## config.mk

```make
export PLATFORM = asap7
export DESIGN_NAME = matmul_seq
export DESIGN_NICKNAME = d
export VERILOG_FILES = /design/src/rtl/matmul_seq.sv
export SDC_FILE = /design/constraint.sdc
export NUM_CORES = 1
export LEC_CHECK = 0
export BUFFER_PORTS_ARGS = -buffer_cell BUFx2_ASAP7_75t_R
export CORE_ASPECT_RATIO = 0.5
export CORE_MARGIN = 1.2
export CORE_UTILIZATION = 35
export CORNER = TC
export CTS_CLUSTER_DIAMETER = 8
export DETAILED_ROUTE_END_ITERATION = 10
export PLACE_DENSITY = 0.63
export SLEW_MARGIN = 40
export SYNTH_ARGS = -nofsm -noshare
export SYNTH_HDL_FRONTEND = slang
export SYNTH_SLANG_ARGS = --single-unit
```

## constraint.sdc

```tcl
# times in ps, capacitances in fF
create_clock -name Clk -period 840 [get_ports Clk]
set_input_delay 42 -clock Clk [delete_from_list [all_inputs] [get_ports Clk]]
set_output_delay 42 -clock Clk [all_outputs]
set_load 2 [all_outputs]
```

## src/rtl/matmul_seq.sv

```systemverilog
// matmul_seq: sequencer that computes C = A x B straight out of a shared
// single-port data RAM, using loop counters, one MAC and a small FSM.
// Ports: Clk/Rst (sync, active-high), start + dim_m/k/n + base_a/b/c
// operands, mem_* RAM master, busy/done handshake, sticky overflow.
module matmul_seq #(
  parameter int WIDTH  = 8,
  parameter int AWIDTH = 8,
  parameter int ACC_W  = 24,
  parameter int SAT    = 1
) (
  input  logic              Clk,
  input  logic              Rst,
  input  logic              start,
  input  logic [AWIDTH-1:0] dim_m,
  input  logic [AWIDTH-1:0] dim_k,
  input  logic [AWIDTH-1:0] dim_n,
  input  logic [AWIDTH-1:0] base_a,
  input  logic [AWIDTH-1:0] base_b,
  input  logic [AWIDTH-1:0] base_c,
  input  logic [WIDTH-1:0]  mem_rdata,
  output logic [AWIDTH-1:0] mem_addr,
  output logic              mem_rd,
  output logic              mem_wr,
  output logic [WIDTH-1:0]  mem_wdata,
  output logic              busy,
  output logic              done,
  output logic              overflow
);

  typedef enum logic [2:0] {
    S_IDLE, S_RDA, S_RDB, S_MAC, S_WR, S_DONE
  } state_t;

  state_t            state_q, state_d;
  logic [AWIDTH-1:0] i_q, i_d, j_q, j_d, k_q, k_d;
  logic [AWIDTH-1:0] dm_q, dm_d, dk_q, dk_d, dn_q, dn_d;
  logic [AWIDTH-1:0] ba_q, ba_d, bb_q, bb_d, bc_q, bc_d;
  logic [ACC_W-1:0]  acc_q, acc_d;
  logic [WIDTH-1:0]  a_reg_q, a_reg_d;
  logic              ovf_q, ovf_d;

  logic [AWIDTH-1:0] addr_a, addr_b, addr_c;
  logic [ACC_W-1:0]  prod;
  logic              too_big;
  logic              last_k, last_i, last_j;

  // Address arithmetic wraps at AWIDTH bits by construction.
  assign addr_a = ba_q + i_q * dk_q + k_q;
  assign addr_b = bb_q + k_q * dn_q + j_q;
  assign addr_c = bc_q + i_q * dn_q + j_q;

  assign prod    = ACC_W'(a_reg_q) * ACC_W'(mem_rdata);
  assign too_big = |acc_q[ACC_W-1:WIDTH];
  assign last_k  = (k_q == dk_q - AWIDTH'(1));
  assign last_i  = (i_q == dm_q - AWIDTH'(1));
  assign last_j  = (j_q == dn_q - AWIDTH'(1));

  always_ff @(posedge Clk) begin
    if (Rst) begin
      state_q <= S_IDLE;
      i_q     <= '0;
      j_q     <= '0;
      k_q     <= '0;
      dm_q    <= '0;
      dk_q    <= '0;
      dn_q    <= '0;
      ba_q    <= '0;
      bb_q    <= '0;
      bc_q    <= '0;
      acc_q   <= '0;
      a_reg_q <= '0;
      ovf_q   <= 1'b0;
    end else begin
      state_q <= state_d;
      i_q     <= i_d;
      j_q     <= j_d;
      k_q     <= k_d;
      dm_q    <= dm_d;
      dk_q    <= dk_d;
      dn_q    <= dn_d;
      ba_q    <= ba_d;
      bb_q    <= bb_d;
      bc_q    <= bc_d;
      acc_q   <= acc_d;
      a_reg_q <= a_reg_d;
      ovf_q   <= ovf_d;
    end
  end

  always_comb begin
    state_d = state_q;
    i_d     = i_q;
    j_d     = j_q;
    k_d     = k_q;
    dm_d    = dm_q;
    dk_d    = dk_q;
    dn_d    = dn_q;
    ba_d    = ba_q;
    bb_d    = bb_q;
    bc_d    = bc_q;
    acc_d   = acc_q;
    a_reg_d = a_reg_q;
    ovf_d   = ovf_q;
    unique case (state_q)
      S_IDLE: begin
        if (start) begin
          dm_d  = dim_m;
          dk_d  = dim_k;
          dn_d  = dim_n;
          ba_d  = base_a;
          bb_d  = base_b;
          bc_d  = base_c;
          acc_d = '0;
          i_d   = '0;
          j_d   = '0;
          k_d   = '0;
          ovf_d = 1'b0;
          if (dim_m == '0 || dim_k == '0 || dim_n == '0)
            state_d = S_DONE;
          else
            state_d = S_RDA;
        end
      end
      S_RDA: state_d = S_RDB;
      S_RDB: begin
        a_reg_d = mem_rdata;
        state_d = S_MAC;
      end
      S_MAC: begin
        acc_d = acc_q + prod;
        if (last_k) begin
          state_d = S_WR;
        end else begin
          k_d     = k_q + AWIDTH'(1);
          state_d = S_RDA;
        end
      end
      S_WR: begin
        if (too_big) ovf_d = 1'b1;
        acc_d = '0;
        k_d   = '0;
        if (last_i && last_j) begin
          state_d = S_DONE;
        end else if (last_j) begin
          j_d     = '0;
          i_d     = i_q + AWIDTH'(1);
          state_d = S_RDA;
        end else begin
          j_d     = j_q + AWIDTH'(1);
          state_d = S_RDA;
        end
      end
      S_DONE: state_d = S_IDLE;
      default: state_d = S_IDLE;
    endcase
  end

  always_comb begin
    mem_addr  = '0;
    mem_rd    = 1'b0;
    mem_wr    = 1'b0;
    mem_wdata = '0;
    busy      = 1'b0;
    done      = 1'b0;
    unique case (state_q)
      S_IDLE: ;
      S_RDA: begin
        busy     = 1'b1;
        mem_rd   = 1'b1;
        mem_addr = addr_a;
      end
      S_RDB: begin
        busy     = 1'b1;
        mem_rd   = 1'b1;
        mem_addr = addr_b;
      end
      S_MAC: busy = 1'b1;
      S_WR: begin
        busy     = 1'b1;
        mem_wr   = 1'b1;
        mem_addr = addr_c;
        if (too_big && SAT != 0)
          mem_wdata = '1;
        else
          mem_wdata = acc_q[WIDTH-1:0];
      end
      S_DONE: done = 1'b1;
      default: ;
    endcase
  end

  assign overflow = ovf_q;

endmodule

```

==> results of run 1 <==
## metrics by stage
| step | worst slack, ps | cells | hold WS (ps) |
|---|---|---|---|
| after floorplan | 0.475 | 1420 | 55.2 |
| after global placement | 2.76 | 1601 | 70.1 |
| after detailed placement | 0.545 | 1604 | 70.0 |
| after CTS | -53.4 | 1623 | 9.48 |
| after global routing | -80.0 | 1625 | 8.26 |
| final | -46.0 | 1625 | 12.0 |
## cells in the mapped netlist, types with 45 or more instances
master	instances	area (um2)
XOR2x2	45	7.22
OR2x2	102	8.92
AND2x2	79	6.91
DFFHQNx1	108	31.5
AND3x1	48	4.20
NOR2x1	94	8.22
OA211x2	64	7.46
NAND2x1	82	7.17
INVx1	177	7.74
XNOR2x2	139	22.3
BUFx2	75	5.47
FAx1	112	22.9
## flip-flops by register name (all words and copies together) (netlist names)
register,flops
dk_q,8
k_q,8
dm_q,8
bb_q,8
a_reg_q,8
ba_q,8
acc_q,24
overflow,1
j_q,8
bc_q,8
i_q,8
dn_q,8
state_q,3
## cell families after synthesis
logic type      Yosys count
xor+xnor                190
flops                   108
buf+inv                 261
fa+ha+maj               141
simple gates            500
compound gates          220
## report_power, final
group | switching, mW | leakage (nW) | internal (mW)
Clock | 0.0554 | 2.90 | 0.0457
Combinational | 0.0692 | 160 | 0.0625
Sequential | 0.0109 | 24.0 | 0.162
## worst max path at each step
stage,cells after the start,slack [ps],endpoint
after detailed placement,22,0.5,mem_addr[7]
after floorplan,22,0.5,mem_addr[7]
after global routing,27,-80,mem_addr[7]
final,27,-46,mem_addr[7]
after CTS,27,-53,mem_addr[7]
after global placement,22,3,mem_addr[7]
## cell type report
cell class                      count  area, um2  area share [%]
Multi-Input combinational cell   1051        128            69.3
Sequential cell                   108       31.5            17.1
Timing Repair Buffer              131       11.0            5.96
Inverter                          178       7.84            4.25
Tap cell                          143       4.17            2.26
Clock buffer                       11       1.90            1.03
Clock inverter                      3      0.262           0.142
## worst max-delay path: cells and delay by family, from the launching register on
| family | cells | cell delay [ps] |
|---|---|---|
| AND/OR/NAND/NOR | 3 | 66 |
| flip-flops | 1 | 71 |
| adder cells (fa/ha/maj) | 7 | 217 |
| AO/OA/AOI/OAI | 2 | 36 |
| XOR/XNOR | 8 | 259 |
| buffers and inverters | 7 | 133 |
## timing repair
item                                    CTS  global route
endpoints found under the hold margin     0             0
endpoints found under the setup margin    1             1
resized for setup                         1             1
setup buffers                             5             0
pin swaps                                17             1
## per-layer routing
metal  global-route usage [%]  vias to the layer above  part of all wire [%]  wire length (um)
M1                          -                     4453                     -                 -
M2                       17.6                     6786                    40              1510
M3                       15.9                      552                    51              1920
M4                       1.36                      105                   6.4               243
M5                       1.59                        0                   3.0               113
M6                          0                        0                     0                 0
M7                          0                        -                     0                 0
==> flow_metrics.env, run 1 <==
export IMPL_status="complete, but fails checks"
export IMPL_violations="negative setup slack"
export IMPL_arrival_ps=844
export IMPL_placed_area_um2=181
export IMPL_final_common_cell="INVx1"
export IMPL_synth_area_um2=173
export IMPL_criticalPathCategory="flop to output pin"
export IMPL_synth_cell_types=44
export IMPL_final_util_pct=38.1
export IMPL_clock_tree_root_cell="BUFx8"
export IMPL_synthAdderAreaFrac_pct=15.4
export IMPL_r2r_end="acc_q[23]"
export IMPL_skew_ps=4.88
export IMPL_start_util_pct=35.8
export IMPL_vias_per_cell=7.32
export IMPL_clock_latency_ps=60
export IMPL_slowest_stage="DFFHQNx1"
export IMPL_yosys_area_share_simple_pct=26.1
export IMPL_slowest_delay_ps=71
export IMPL_synthFlopType="DFFHQNx1"
export IMPL_fp_dieArea_um2=614
export IMPL_pin_count=80
export IMPL_r2r_start="a_reg_q[0]"
export IMPL_antenna_cells=0
export IMPL_ys_seq_area_share_pct=18.2
export IMPL_grt_pass1_vias=11163
export IMPL_drc=0
export IMPL_rows=57
export IMPL_rsz0062_at_grt="yes"
export IMPL_r2r_slack_ps=52
export IMPL_min_from="base_a[2]"
export IMPL_critPathMaxFanout=6
export IMPL_clkSinkCount=108
export IMPL_synth_compound_area_share_pct=14.6
export IMPL_fill_cells=2328
export IMPL_postLayoutCellArea_um2=184
export IMPL_wl_per_cell_um=2.33
export IMPL_fp_dieH_um=18.1
export IMPL_fin_ws_ps=-46.0
export IMPL_cts_htree_levels=3
export IMPL_clk_pin_slew_worst_paths_ps=22
export IMPL_synth_fp_nets=1591
export IMPL_relSlewSlack_pct=42.9
export IMPL_dp_hpwl_um=3020
export IMPL_antenna_left=0
export IMPL_synth_xor_area_share_pct=17.6
export IMPL_grt_max_degree=78
export IMPL_total_power_mw=0.406
export IMPL_drive_above_1_share_pct=44.0
export IMPL_cp_start_kind="flop"
export IMPL_fin_crit_ps=886
export IMPL_cts_buffers_inserted=9
export IMPL_core_area_um2=484
export IMPL_critical_path_startpoint="dn_q[1]"
export IMPL_area_delta_synth_final_pct=6.42
export IMPL_synth_seq_cells=108
export IMPL_fp_dieW_um=33.9
export IMPL_gp_congestion=0.577
export IMPL_postSynthCellCount=1420
export IMPL_worstSetupEndpointType="output pin"
export IMPL_cp_required_ps=798
export IMPL_dr_pass1_iters=6
export IMPL_synthArstFlopShare_pct=0
export IMPL_syn_mean_instance_area_um2=0.122
export IMPL_portBuffers=79
export IMPL_cap_violations=0
export IMPL_fmax_ghz=1.13
export IMPL_num_nets_final=1650
export IMPL_maxSlewViolCount=0
export IMPL_drtIter0Drc=320
export IMPL_finalCritPeriodShare_pct=105
export IMPL_clockBufferDepth=2
export IMPL_gr_total_overflow=0
export IMPL_drt_wl_total_um=3780
export IMPL_peakVddDrop_mv=0.994
export IMPL_hp_class="primary input to flop"
export IMPL_grt_pass1_wl_um=5910
export IMPL_reg2reg_depth=18
export IMPL_hold_viol=0
export IMPL_crit_top_cell="XNOR2x2"
export IMPL_p_leak_nw=187
export IMPL_power_density_nw_per_um2=2200
export IMPL_yosys_warnings=1
export IMPL_vias=11896
export IMPL_holdPathEnd="ba_q[2]"
export IMPL_fin_tns_setup_ps=-46.0
export IMPL_tightest_slew_ps=183
export IMPL_min_delay_path_depth=2
export IMPL_cts_tree="built"
export IMPL_synth_comb_area_leader="simple AND/OR/NAND/NOR gates"
export IMPL_setup_violations=1
export IMPL_grt_usage_pct=7.55
export IMPL_ctsHoldBuffers=0
export IMPL_mostFrequentLayoutCells="175 x INVx1, 139 x XNOR2x2, 112 x FAx1"
No activity file was read; power rests on OpenSTA's default activity.
==> inputs of run 2 (changes only) <==
Settings changed: PLACE_DENSITY 0.63 to 0.61.
Clock period 840 ps to 940 ps, I/O delays scaled along.
==> run 2 against run 1 <==
The run now ends clean. Clock skew grew 0.069 ps. Register-to-register slack gained 91 ps. Cell area shrank 0.81%. Die area is the same. Critical path depth shrank 5. Clock-buffer cell count is the same. Global-route usage shrank 0.053 points. Sequential cell count is the same. Combinational power shrank 12%. Sequential power shrank 9.8%. Hold slack gained 4.8 ps. Largest cell class unchanged.
==> flow_metrics.env, run 2 (same netlist as run 1, synthesis figures left out) <==
export IMPL_status="finished clean"
export IMPL_portBuffers=79
export IMPL_holdPathEnd="bc_q[4]"
export IMPL_use_m3_pct=15.2
export IMPL_fmax_ghz=1.10
export IMPL_clkSinkCount=108
export IMPL_peakVddDrop_mv=0.903
export IMPL_skew_ps=4.95
export IMPL_numPlacedInstances=1584
export IMPL_r2r_start="a_reg_q[6]"
export IMPL_worstSetupEndpointType="output pin"
export IMPL_critPathMaxFanout=4
export IMPL_drt_wl_total_um=3810
export IMPL_rows=57
export IMPL_fin_tns_setup_ps=0
export IMPL_hp_class="primary input to flop"
export IMPL_drive_above_1_share_pct=43.9
export IMPL_arrival_ps=862
export IMPL_dp_hpwl_um=3010
export IMPL_largest_register="acc_q"
export IMPL_gp_congestion=0.594
export IMPL_grt_max_degree=50
export IMPL_clockBufferDepth=2
export IMPL_fin_cells=1613
export IMPL_min_from="base_c[4]"
export IMPL_dr_pass1_iters=6
export IMPL_pin_count=80
export IMPL_grt_util_m2_pct=18.3
export IMPL_r2r_end="acc_q[21]"
export IMPL_vias_per_cell=7.43
export IMPL_cp_required_ps=893
export IMPL_final_common_cell="INVx1"
export IMPL_antenna_cells=0
export IMPL_area_delta_synth_final_pct=5.55
export IMPL_cts_htree_levels=3
export IMPL_setup_violations=0
export IMPL_gr_total_overflow=0
export IMPL_finalCritPeriodShare_pct=96.7
export IMPL_rsz0062_at_grt="no"
export IMPL_ctsHoldBuffers=0
export IMPL_grt_usage_pct=7.50
export IMPL_fp_dieArea_um2=614
export IMPL_grt_pass1_vias=10927
export IMPL_clk_pin_slew_worst_paths_ps=22
export IMPL_globalRoutem4Util_pct=1.19
export IMPL_fp_dieH_um=18.1
export IMPL_criticalPathCategory="flop to output pin"
export IMPL_r2r_slack_ps=143
export IMPL_drtIter0Drc=357
export IMPL_maxSlewViolCount=0
export IMPL_fp_dieW_um=33.9
export IMPL_power_density_nw_per_um2=2000
export IMPL_grt_busiest_layer="M2"
export IMPL_relSlewSlack_pct=45.1
export IMPL_largest_register_ffs=24
export IMPL_tightest_slew_ps=176
export IMPL_hold_viol=0
export IMPL_reg2reg_depth=18
export IMPL_cts_buffers_inserted=9
export IMPL_antenna_left=0
export IMPL_cp_start_kind="flop"
export IMPL_wl_per_cell_um=2.36
export IMPL_cap_violations=0
export IMPL_min_delay_path_depth=2
export IMPL_core_area_um2=484
export IMPL_p_leak_nw=183
export IMPL_clock_latency_ps=61
export IMPL_start_util_pct=35.8
export IMPL_num_nets_final=1636
export IMPL_clock_tree_root_cell="BUFx8"
export IMPL_grt_pass1_wl_um=5850
export IMPL_mostFrequentLayoutCells="174 x INVx1, 139 x XNOR2x2, 112 x FAx1"
export IMPL_fin_crit_ps=909
export IMPL_drc=0
export IMPL_vias=11992
export IMPL_cts_tree="built"
==> run 2: cell count changes in the layout (fill, tap and decap cells not counted), moves of 2 or more <==
cell / previous run / this run
BUFx3: 43 / 31
DFFHQNx1: 108 / 103
DFFHQNx2: 0 / 5
INVx5: 0 / 3
BUFx16f: 2 / 0
INVx3: 3 / 1
==> run 2: worst max-delay path, stage by stage, from the launching register on <==
cell and delay [ps]:
DFFHQNx2 72, BUFx6f 26, OR2x2 25, FAx1 51, INVx1 22, FAx1 58, XNOR2x2 40, XNOR2x2 39
FAx1 62, FAx1 34, INVx1 21, FAx1 34, FAx1 28, XOR2x2 40, XNOR2x2 35, XNOR2x2 29
XNOR2x2 35, XNOR2x2 29, XNOR2x2 34, XNOR2x2 29, OA22x2 23, OAI21x1 12, BUFx3 23
==> run 2: what timing repair did <==
item,CTS,global route
gates cloned,0,0
setup endpoints to repair,1,1
gates resized for setup,1,10
setup buffers,0,11
pin swaps,0,13
==> run 2: how the worst max path moves through the flow <==
stage | start | to | slack (ps) | cells after the start
finish | dn_q[1] | mem_addr[7] | 31 | 22
global placement | dn_q[1] | mem_addr[7] | 75 | 26
floorplan | i_q[1] | mem_addr[7] | 58 | 28
global route | dn_q[1] | mem_addr[7] | 0.6 | 22
CTS | i_q[2] | mem_addr[7] | 0.4 | 26
detailed placement | dn_q[1] | mem_addr[7] | 66 | 26
==> run 2: metal layers <==
metal	wire length, um	up-vias
M1	-	4423
M2	1560	6888
M3	1890	578
M4	257	103
M5	107	0
M6	0	0
M7	0	-
==> run 2: area by class of cell <==
class	count	area, um2
Fill cell	2350	301
Multi-Input combinational cell	1051	128
Sequential cell	108	31.6
Timing Repair Buffer	117	9.27
Inverter	178	7.86
Tap cell	143	4.17
Clock buffer	11	1.81
Clock inverter	5	0.539
==> run 2: power breakdown <==
group | internal (mW) | switching (mW) | leakage [nW]
Combinational | 0.0548 | 0.0607 | 156
Sequential | 0.145 | 0.0105 | 24.3
Clock | 0.0403 | 0.0545 | 3.11
==> run 2: per-stage QoR <==
stage	setup WS, ps	power [mW]	hold WS (ps)	utilization, %	cell area (um2)
after floorplan	58.0	0.259	60.2	-	173
final	31.0	0.366	16.8	37.8	183
after detailed placement	66.5	0.274	70.9	37.1	179
after global placement	75.4	0.274	70.9	37.0	179
after global routing	0.588	0.377	12.9	37.8	183
after CTS	0.390	0.366	14.3	37.6	182
==> inputs of run 3 (changes only) <==
Settings changed: MAX_ROUTING_LAYER set to M5, SLEW_MARGIN 40 to 20.
==> run 3 against run 2 <==
Core utilization down 0.11 points. Final cell count down 0.50%. Worst setup slack worse by 4.1 ps. Cell area down 0.29%. Sequential cell count unchanged. Hold slack worse by 1.9 ps.
==> flow_metrics.env, run 3 (same netlist as run 1, synthesis figures left out) <==
export IMPL_status="finished clean"
export IMPL_rsz0062_at_grt="yes"
export IMPL_arrival_ps=866
export IMPL_drc=0
export IMPL_cp_start_kind="flop"
export IMPL_tightest_slew_ps=208
export IMPL_cp_required_ps=893
export IMPL_grt_max_degree=50
export IMPL_area_delta_synth_final_pct=5.24
export IMPL_grt_pass1_vias=10971
export IMPL_finalCritPeriodShare_pct=97.1
export IMPL_fill_cells=2382
export IMPL_clock_tree_root_cell="BUFx8"
export IMPL_grt_usage_pct=9.82
export IMPL_dp_hpwl_um=3030
export IMPL_relSlewSlack_pct=34.8
export IMPL_hold_viol=0
export IMPL_clk_pin_slew_worst_paths_ps=26
export IMPL_grt_pass1_wl_um=5890
export IMPL_pin_count=80
export IMPL_maxSlewViolCount=0
export IMPL_gr_total_overflow=0
export IMPL_antenna_left=0
export IMPL_clkSinkCount=108
export IMPL_fmax_ghz=1.10
export IMPL_fp_dieW_um=33.9
export IMPL_largest_register_ffs=24
export IMPL_criticalPathCategory="flop to output pin"
export IMPL_clock_latency_ps=62
export IMPL_fin_cells=1605
export IMPL_drive_above_1_share_pct=43.6
export IMPL_worstSetupEndpointType="output pin"
export IMPL_slowest_delay_ps=79
export IMPL_placed_area_um2=179
export IMPL_fin_crit_ps=913
export IMPL_slowest_stage="DFFHQNx2"
export IMPL_core_area_um2=484
export IMPL_hp_class="primary input to flop"
export IMPL_final_common_cell="INVx1"
export IMPL_power_density_nw_per_um2=1990
export IMPL_final_util_pct=37.7
export IMPL_setup_violations=0
export IMPL_cts_htree_levels=3
export IMPL_wl_per_cell_um=2.37
export IMPL_skew_ps=6.48
export IMPL_cts_tree="built"
export IMPL_dr_pass1_iters=4
export IMPL_numPlacedInstances=1583
export IMPL_rows=57
export IMPL_clockBufferDepth=2
export IMPL_ctsHoldBuffers=0
export IMPL_postLayoutCellArea_um2=182
export IMPL_p_leak_nw=182
export IMPL_cts_buffers_inserted=9
export IMPL_gp_congestion=0.635
export IMPL_start_util_pct=35.8
export IMPL_largest_register="acc_q"
export IMPL_drt_wl_total_um=3810
export IMPL_portBuffers=79
export IMPL_mostFrequentLayoutCells="174 x INVx1, 139 x XNOR2x2, 112 x FAx1"
export IMPL_num_nets_final=1629
export IMPL_r2r_slack_ps=116
export IMPL_critPathMaxFanout=7
export IMPL_drtIter0Drc=260
export IMPL_fp_dieH_um=18.1
export IMPL_vias_per_cell=7.36
export IMPL_fp_dieArea_um2=614
export IMPL_vias=11817
export IMPL_peakVddDrop_mv=0.756
export IMPL_cap_violations=0
export IMPL_antenna_cells=0
## run 3: through the flow
stage	setup TNS [ps]	total power [mW]	hold WS (ps)	setup slack [ps]
detailed placement	0	0.274	70.8	70.4
finish	0	0.362	15.0	26.9
global route	-4.60	0.374	11.6	-4.60
global placement	0	0.274	70.9	77.8
CTS	0	0.363	14.2	4.54
floorplan	0	0.259	60.2	58.0
## run 3: path summary, 6_finish.rpt
kind	start	endpoint	cells after the start
setup / recovery	dn_q[1]	mem_addr[7]	26
hold reg to reg	i_q[4]	i_q[4]	1
hold / removal	base_c[7]	bc_q[7]	2
setup reg to reg	a_reg_q[6]	acc_q[23]	18
## run 3: per-layer routing
metal | vias to the layer above | GRT usage (%) | wire [um]
M3 | 519 | 15.6 | 1880
M7 | - | - | 0
M5 | 0 | 1.63 | 105
M4 | 98 | 1.31 | 255
M1 | 4409 | - | -
M6 | 0 | - | 0
M2 | 6791 | 18.0 | 1560
## run 3: critical path, delay by kind of cell, from the launching register on
kind                       cells  cell delay (ps)
buffers and inverters          6              114
and+or+nand+nor                3               78
adders and majority gates      7              234
xor gates and xnor gates       8              263
AOI/OAI and AO/OA              2               35
DFF                            1               79
## run 3: cell type report
class / instances / area, um2 / area share [%]
clock buffers: 10 / 1.69 / 0.927
clock inverters: 5 / 0.773 / 0.424
inverters: 178 / 7.86 / 4.31
multi-input cells: 1051 / 128 / 70.0
flip-flops and latches: 108 / 31.6 / 17.3
well taps: 143 / 4.17 / 2.29
repair buffers: 110 / 8.62 / 4.72
## run 3: power breakdown
group | switching, mW | total, mW | internal, mW
clock | 0.0540 | 0.0926 | 0.0386
sequential | 0.0107 | 0.156 | 0.145
combinational | 0.0603 | 0.114 | 0.0535
total | 0.125 | 0.362 | 0.237
## run 3: what timing repair did
action | CTS | global route
gates resized for setup | 2 | 6
endpoints found under the setup margin | 1 | 1
pin swaps | 0 | 2
setup buffers | 0 | 7
